--- src/rtl/rvfi_trace_pkg.sv ---
// Shared constants and helpers for the RVFI trace buffer.
package rvfi_trace_pkg;

  localparam logic [7:0]  TRACE_HEADER = 8'h7E;
  localparam int unsigned FRAME_BYTES  = 14;

  localparam int unsigned FLAG_TRAP = 7;
  localparam int unsigned FLAG_DROP = 6;

  // Record layout: {trap, pc, insn, rd_addr, rd_wdata, dropped}
  localparam int unsigned REC_W         = 1 + 1 + 32 + 32 + 5 + 32;
  localparam int unsigned REC_DROP_LSB  = 0;
  localparam int unsigned REC_WDATA_LSB = 1;
  localparam int unsigned REC_RD_LSB    = 33;
  localparam int unsigned REC_INSN_LSB  = 38;
  localparam int unsigned REC_PC_LSB    = 70;
  localparam int unsigned REC_TRAP_LSB  = 102;

  typedef enum logic [1:0] {
    SER_IDLE,
    SER_LOAD,
    SER_SEND
  } ser_state_t;

  // Byte idx of the serialized frame for a stored record.
  function automatic logic [7:0] frame_byte(input logic [REC_W-1:0] rec,
                                            input logic [3:0]       idx);
    logic [7:0]               flags;
    logic [8*FRAME_BYTES-1:0] frame;
    flags            = '0;
    flags[FLAG_TRAP] = rec[REC_TRAP_LSB];
    flags[FLAG_DROP] = rec[REC_DROP_LSB];
    flags[4:0]       = rec[REC_RD_LSB +: 5];
    frame = {flags,
             rec[REC_WDATA_LSB +: 32],
             rec[REC_INSN_LSB +: 32],
             rec[REC_PC_LSB +: 32],
             TRACE_HEADER};
    return frame[{idx, 3'b000} +: 8];
  endfunction

endpackage

--- src/rtl/rvfi_trace_fifo.sv ---
// Synchronous FIFO with registered read data.
// push/pop are ignored when full/empty respectively; count ranges 0..DEPTH.
module rvfi_trace_fifo #(
  parameter int unsigned WIDTH = 8,
  parameter int unsigned DEPTH = 16
) (
  input  logic                     clk,
  input  logic                     reset,
  input  logic                     push,
  input  logic [WIDTH-1:0]         wr_data,
  input  logic                     pop,
  output logic [WIDTH-1:0]         rd_data,
  output logic                     full,
  output logic                     empty,
  output logic [$clog2(DEPTH):0]   count
);

  localparam int unsigned AW = $clog2(DEPTH);

  logic [WIDTH-1:0] mem [DEPTH];
  logic [AW-1:0]    wr_ptr;
  logic [AW-1:0]    rd_ptr;
  logic             do_push;
  logic             do_pop;

  assign full    = (count == (AW+1)'(DEPTH));
  assign empty   = (count == '0);
  assign do_push = push && !full;
  assign do_pop  = pop && !empty;

  always_ff @(posedge clk) begin
    if (do_push) begin
      mem[wr_ptr] <= wr_data;
    end
  end

  always_ff @(posedge clk or posedge reset) begin
    if (reset) begin
      wr_ptr  <= '0;
      rd_ptr  <= '0;
      count   <= '0;
      rd_data <= '0;
    end else begin
      if (do_push) begin
        wr_ptr <= wr_ptr + AW'(1);
      end
      if (do_pop) begin
        rd_data <= mem[rd_ptr];
        rd_ptr  <= rd_ptr + AW'(1);
      end
      case ({do_push, do_pop})
        2'b10:   count <= count + (AW+1)'(1);
        2'b01:   count <= count - (AW+1)'(1);
        default: count <= count;
      endcase
    end
  end

endmodule

--- src/rtl/rvfi_trace_buffer.sv ---
// RVFI retirement capture: queues records and emits 14-byte frames on a
// byte-wide valid/ready stream; raises stall_req near full, counts drops.
module rvfi_trace_buffer
  import rvfi_trace_pkg::*;
#(
  parameter int unsigned DEPTH        = 16,
  parameter int unsigned STALL_MARGIN = 2
) (
  input  logic                   clk,
  input  logic                   reset,
  input  logic                   enable,
  input  logic                   rvfi_valid,
  input  logic                   rvfi_trap,
  input  logic [31:0]            rvfi_pc_rdata,
  input  logic [31:0]            rvfi_insn,
  input  logic [4:0]             rvfi_rd_addr,
  input  logic [31:0]            rvfi_rd_wdata,
  output logic [7:0]             tx_data,
  output logic                   tx_valid,
  input  logic                   tx_ready,
  output logic                   stall_req,
  output logic [15:0]            drop_count,
  output logic [$clog2(DEPTH):0] fifo_count
);

  ser_state_t       state;
  logic [REC_W-1:0] frame_q;
  logic [REC_W-1:0] wr_rec;
  logic [REC_W-1:0] rd_rec;
  logic [3:0]       idx;
  logic             dropped_q;
  logic             fifo_full;
  logic             fifo_empty;
  logic             push_fire;
  logic             pop_fire;
  logic             drop_ev;
  logic             stall_next;
  int unsigned      cnt_next;

  // Full is judged on occupancy before any same-edge pop.
  assign push_fire = enable && rvfi_valid && !fifo_full;
  assign drop_ev   = enable && rvfi_valid && fifo_full;
  assign pop_fire  = (state == SER_IDLE) && !fifo_empty;
  assign wr_rec    = {rvfi_trap, rvfi_pc_rdata, rvfi_insn, rvfi_rd_addr,
                      rvfi_rd_wdata, dropped_q};

  rvfi_trace_fifo #(
    .WIDTH (REC_W),
    .DEPTH (DEPTH)
  ) u_fifo (
    .clk     (clk),
    .reset   (reset),
    .push    (push_fire),
    .wr_data (wr_rec),
    .pop     (pop_fire),
    .rd_data (rd_rec),
    .full    (fifo_full),
    .empty   (fifo_empty),
    .count   (fifo_count)
  );

  always_comb begin
    cnt_next = 32'(fifo_count);
    if (push_fire) cnt_next = cnt_next + 1;
    if (pop_fire)  cnt_next = cnt_next - 1;
    stall_next = (DEPTH - cnt_next) <= STALL_MARGIN;
  end

  always_ff @(posedge clk or posedge reset) begin
    if (reset) begin
      drop_count <= '0;
      dropped_q  <= 1'b0;
      stall_req  <= 1'b0;
    end else begin
      if (drop_ev && drop_count != '1) begin
        drop_count <= drop_count + 16'd1;
      end
      if (push_fire) begin
        dropped_q <= 1'b0;
      end else if (drop_ev) begin
        dropped_q <= 1'b1;
      end
      stall_req <= stall_next;
    end
  end

  // tx_data is preloaded with the next byte on each accept so the stream
  // stays registered and holds steady under backpressure.
  always_ff @(posedge clk or posedge reset) begin
    if (reset) begin
      state    <= SER_IDLE;
      frame_q  <= '0;
      idx      <= '0;
      tx_valid <= 1'b0;
      tx_data  <= '0;
    end else begin
      case (state)
        SER_IDLE: begin
          if (!fifo_empty) begin
            state <= SER_LOAD;
          end
        end
        SER_LOAD: begin
          frame_q  <= rd_rec;
          idx      <= '0;
          tx_valid <= 1'b1;
          tx_data  <= TRACE_HEADER;
          state    <= SER_SEND;
        end
        SER_SEND: begin
          if (tx_ready) begin
            if (idx == 4'(FRAME_BYTES - 1)) begin
              tx_valid <= 1'b0;
              state    <= SER_IDLE;
            end else begin
              idx     <= idx + 4'd1;
              tx_data <= frame_byte(frame_q, idx + 4'd1);
            end
          end
        end
        default: begin
          state    <= SER_IDLE;
          tx_valid <= 1'b0;
        end
      endcase
    end
  end

endmodule
--- config.mk ---
export PLATFORM = ihp-sg13g2
export DESIGN_NAME = rvfi_trace_buffer
export DESIGN_NICKNAME = d
export VERILOG_FILES = /design/src/rtl/rvfi_trace_pkg.sv /design/src/rtl/rvfi_trace_fifo.sv /design/src/rtl/rvfi_trace_buffer.sv
export SDC_FILE = /design/constraint.sdc
export NUM_CORES = 2
export LEC_CHECK = 0
export ABC_AREA = 1
export BUFFER_PORTS_ARGS = -buffer_cell sg13g2_buf_2
export CORE_AREA = 22 22 665 668
export DETAILED_ROUTE_END_ITERATION = 10
export DIE_AREA = 0 0 687 690
export PLACE_DENSITY = 0.59
export SLEW_MARGIN = 20
export SYNTH_ARGS = -nofsm -noshare
export SYNTH_HDL_FRONTEND = slang
export SYNTH_HIERARCHICAL = 1
export SYNTH_SLANG_ARGS = --single-unit
--- constraint.sdc ---
create_clock -name clk -period 4.3 [get_ports clk]
set_input_delay 0.645 -clock clk [delete_from_list [all_inputs] [get_ports clk]]
set_output_delay 0.645 -clock clk [all_outputs]
set_load 0.02 [all_outputs]
==> flow_metrics.tcl <==
set metrics [dict create \
    outcome "complete, but fails checks" \
    violations "max-fanout violations" \
    cpMaxStageDelayCell "sg13g2_nor2_1" \
    finalNetCount 11934 \
    drc 0 \
    groute.layer.metal2.usage_pct 23.03 \
    reg2reg_to "u_fifo/rd_data[34]$_DFFE_PP0P_" \
    timing_hold_violations_final 0 \
    period_needed_ns 2.814 \
    max_slew.worst_pin.slew_ns 1.014 \
    worst_setup_ep_type "flip-flop" \
    detailedPlace.worstSlack_ns 1.270 \
    power.static_leakage_nw 15060 \
    post_synth_instance_area_um2 164400 \
    clk_transition_reported_paths_ns 0.02 \
    sequentialPowerShare_pct 52.3 \
    cts_setup_buffers 0 \
    crit_path_frequent_cell "sg13g2_buf_2" \
    globalRoutemetal3Util_pct 16.82 \
    hold_depth 2 \
    grt-ovfl-total 0 \
    max_cap_viol_count 0 \
    area_of_the_die_um2 474000 \
    netlist.area_leader.share_pct 56.61 \
    synth_area_leaders "sg13g2_dfrbpq_1, sg13g2_o21ai_1, sg13g2_nand2_1, sg13g2_nand3_1, sg13g2_a21oi_1" \
    tritoncts.num_buffers 319 \
    pwr-share-clk_pct 24.0 \
    timing.fmax_mhz 355.3 \
    timing.rr.start "u_fifo/rd_ptr[0]$_DFFE_PP0P_" \
    synth.yosys.seq_area_share_pct 56.61 \
    vdd_ir_drop_max_v 0.01450 \
    wire_per_inst_um 31.51 \
    synth-main-ff-cell "sg13g2_dfrbpq_1" \
    cts_resized 0 \
    avgViaCountPerCell 6.013 \
    placedInstanceArea_um2 173400 \
    dp.final_hpwl_mm 286.1 \
    timing.hold.worst_endpoint "u_fifo/mem[5][41]$_DFFE_PP_" \
    grt_max_degree 17 \
    timing.final.crit_share_pct 65.45 \
    r2r_cells 11 \
    worst_skew_pair.late_latency_ns 0.45 \
    worst-path-max-fanout 8 \
    final_layout_size_suffix_gt1_share_pct 7.100 \
    synthToLayoutAreaGrowth_pct 14.81 \
    busiest_layer "Metal2" \
    syn_inst 9310 \
    grt_first_pass_wirelength_mm 550.5 \
    setup-tns-final_ns 0 \
    cts_hold_repair.buffers 0 \
    buffer_ports.inserted 137 \
    number_of_warnings_printed_during_yosys_synthesis 4 \
    die_height_um 690 \
    final_util_pct 45.71 \
    synth.lib_cells_used.distinct 33 \
    via_count_of_the_first_global_routing_pass 72368 \
    clk_path_buf_depth 4 \
    synth-seq-cells 1900 \
    finalSetupViolations 0 \
    crit_type "reg -> reg" \
    min_from "u_fifo/mem[5][41]$_DFFE_PP_" \
    ioPinCount 138 \
    dr.first_iter.drc_count 3783 \
    setup.reg_to_reg.worst_slack_ns 1.49 \
    fillerInstances 24336 \
    routed-via-count 71249 \
    area_of_all_placed_cells_without_fillers_um2 188800 \
    antenna_left 0 \
    number_of_max_fanout_violations_in_the_final_report 2 \
    drt_first_pass_iters 5 \
    final_max_slew_viol_count 0 \
    internal_power_mw 52.11 \
    p_switching_mw 19.19 \
    slew_headroom_pct 59.56 \
    power_switching_share_pct 26.91 \
    hold_class "reg -> reg" \
    power.share.combinational_pct 23.7 \
    drt_wl_total_mm 373.4 \
    timing.final.ws_setup_ns 1.486 \
    floorplan.tapcells 0 \
    synth_area_leader_cell "sg13g2_dfrbpq_1" \
    worstPathCellList "buf_1, nor2_1, buf_2, buf_2, buf_2, buf_1, a21oi_1, nand3_1, nand3_1, a21oi_1, a21o_1" \
    tritoncts "built" \
    p_total_mw 71.31 \
    place_congestion 0.4892 \
    clk_tree_root_cell "sg13g2_buf_16" \
    avgSynthCellArea_um2 17.66 \
    initial_utilization_pct 39.81 \
    cts_num_sinks 1900 \
    cp-start-kind "flip-flop" \
    htreeDepth 6 \
    antenna_violations_before_repair 2 \
    grt_setup_unrepaired "false" \
    gr-usage-metal4_pct 0.1367 \
    power_density_nw_per_um2 377.8 \
    die_w_um 687 \
    clock-skew-final_ns 0.01131 \
    row_count 170 \
    arrival_time_of_data_at_the_critical_path_endpoint_ns 3.14 \
    cp_slowest_stage_delay_ns 0.79 \
    design.core.area_um2 413000 \
    grt_use_total_pct 9.862 \
    worstPathRequired_ns 4.63 \
]
worst max-delay path, delay by kind of cell, from the launching register on:
family / cells / cell delay [ns]
compound gates: 3 / 0.37
buf+inv: 5 / 1.07
flops: 1 / 0.18
simple gates: 3 / 1.05
cell usage after synthesis (77+ instances only):
library cell     instances
sg13g2_a21o_1           77
sg13g2_a21oi_1         515
sg13g2_a221oi_1         85
sg13g2_a22oi_1         220
sg13g2_buf_1           227
sg13g2_buf_2           152
sg13g2_buf_4           244
sg13g2_buf_8           167
sg13g2_dfrbpq_1       1900
sg13g2_inv_1           294
sg13g2_mux2_1           91
sg13g2_nand2_1        1596
sg13g2_nand2_2         251
sg13g2_nand2b_1        470
sg13g2_nand3_1         682
sg13g2_nor2_1          294
sg13g2_o21ai_1        1846
final cells by class:
type                       count  area (um^2)  share of cell area [%]
sequential                  1900        93080                   49.31
multi-input combinational   6252        56060                   29.70
clock buffer                 338        15310                   8.110
tie                         1648        11960                   6.336
timing repair buffer        1408        10690                   5.665
inverter                     298         1637                  0.8670
antenna                        5        27.22                 0.01442
clock inverter                 1        5.443                0.002883
power by group through the flow:
stage / Clock, mW / Combinational [mW] / Sequential (mW)
final: 17.1 / 16.9 / 37.3
after global routing: 17.9 / 19.0 / 37.8
after CTS: 17.2 / 16.9 / 37.3
after detailed placement: 0 / 16.8 / 37.4
after global placement: 0 / 16.5 / 37.3
after floorplan: 0 / 12.2 / 36.4
logic make-up after synthesis:
kind of cell           Yosys count  share of synthesized area, %
AO/OA/AOI/OAI                 2774                         16.10
XOR/XNOR                        19                        0.1677
multiplexers                    91                         1.004
flip-flops                    1900                         56.61
buffers and inverters         1157                         9.290
other                            1                      0.004414
AND/OR/NAND/NOR               3368                         16.82
cell usage in the layout (no fill, tap or decap), types with 5 or more instances in the layout:
cell              synthesis  final
sg13g2_a21o_1            77     77
sg13g2_a21oi_1          515    515
sg13g2_a21oi_2           31     31
sg13g2_a221oi_1          85     85
sg13g2_a22oi_1          220    220
sg13g2_and2_1            23     23
sg13g2_antennanp          0      5
sg13g2_buf_1            227   1207
sg13g2_buf_16            69    337
sg13g2_buf_2            152    189
sg13g2_buf_4            244      7
sg13g2_buf_8            167      6
sg13g2_dfrbpq_1        1900   1900
sg13g2_inv_1            294    295
sg13g2_mux2_1            91     91
sg13g2_nand2_1         1596   1596
sg13g2_nand2_2          251    251
sg13g2_nand2b_1         470    470
sg13g2_nand3_1          682    682
sg13g2_nor2_1           294    294
sg13g2_nor2_2             7      7
sg13g2_nor2b_1            9      9
sg13g2_nor3_1            20     20
sg13g2_nor3_2             5      5
sg13g2_o21ai_1         1846   1846
sg13g2_tiehi              1   1648
sg13g2_xnor2_1           15     15
worst max-delay path by stage:
stage | depth (start not counted) | to | start | slack, ns
2_1_floorplan | 1 | drop_count[0]$_DFFE_PP0P_ | reset | 1.12
3_3_place_gp | 13 | u_fifo/mem[13][72]$_DFFE_PP_ | rvfi_valid | 1.35
3_5_place_dp | 13 | u_fifo/mem[13][77]$_DFFE_PP_ | rvfi_valid | 1.27
4_1_cts | 11 | u_fifo/rd_data[34]$_DFFE_PP0P_ | u_fifo/rd_ptr[0]$_DFFE_PP0P_ | 1.40
5_1_grt | 11 | u_fifo/rd_data[34]$_DFFE_PP0P_ | u_fifo/rd_ptr[0]$_DFFE_PP0P_ | 1.19
6_report | 11 | u_fifo/rd_data[34]$_DFFE_PP0P_ | u_fifo/rd_ptr[0]$_DFFE_PP0P_ | 1.49
per-layer routing:
metal | up-vias | wire [um]
Metal3 | 1512 | 173900
Metal4 | 21 | 11370
Metal5 | - | 199
Metal2 | 33295 | 188000
Metal1 | 36421 | -
sequential cells by signal (all words and copies together), names as in the netlist:
name            count
u_fifo/mem       1648
idx                 4
stall_req           1
tx_data             8
frame_q           103
drop_count         16
u_fifo/wr_ptr       4
state               2
dropped_q           1
u_fifo/count        5
u_fifo/rd_ptr       4
u_fifo/rd_data    103
tx_valid            1
per-stage QoR:
step	std cells	hold slack, ns
after floorplan	10957	0.2645
after global placement	11506	0.2741
after detailed placement	11506	0.2786
after CTS	11845	0.1694
after global routing	11845	0.1826
final	11850	0.2822
Power figures use the tool's default switching activity.
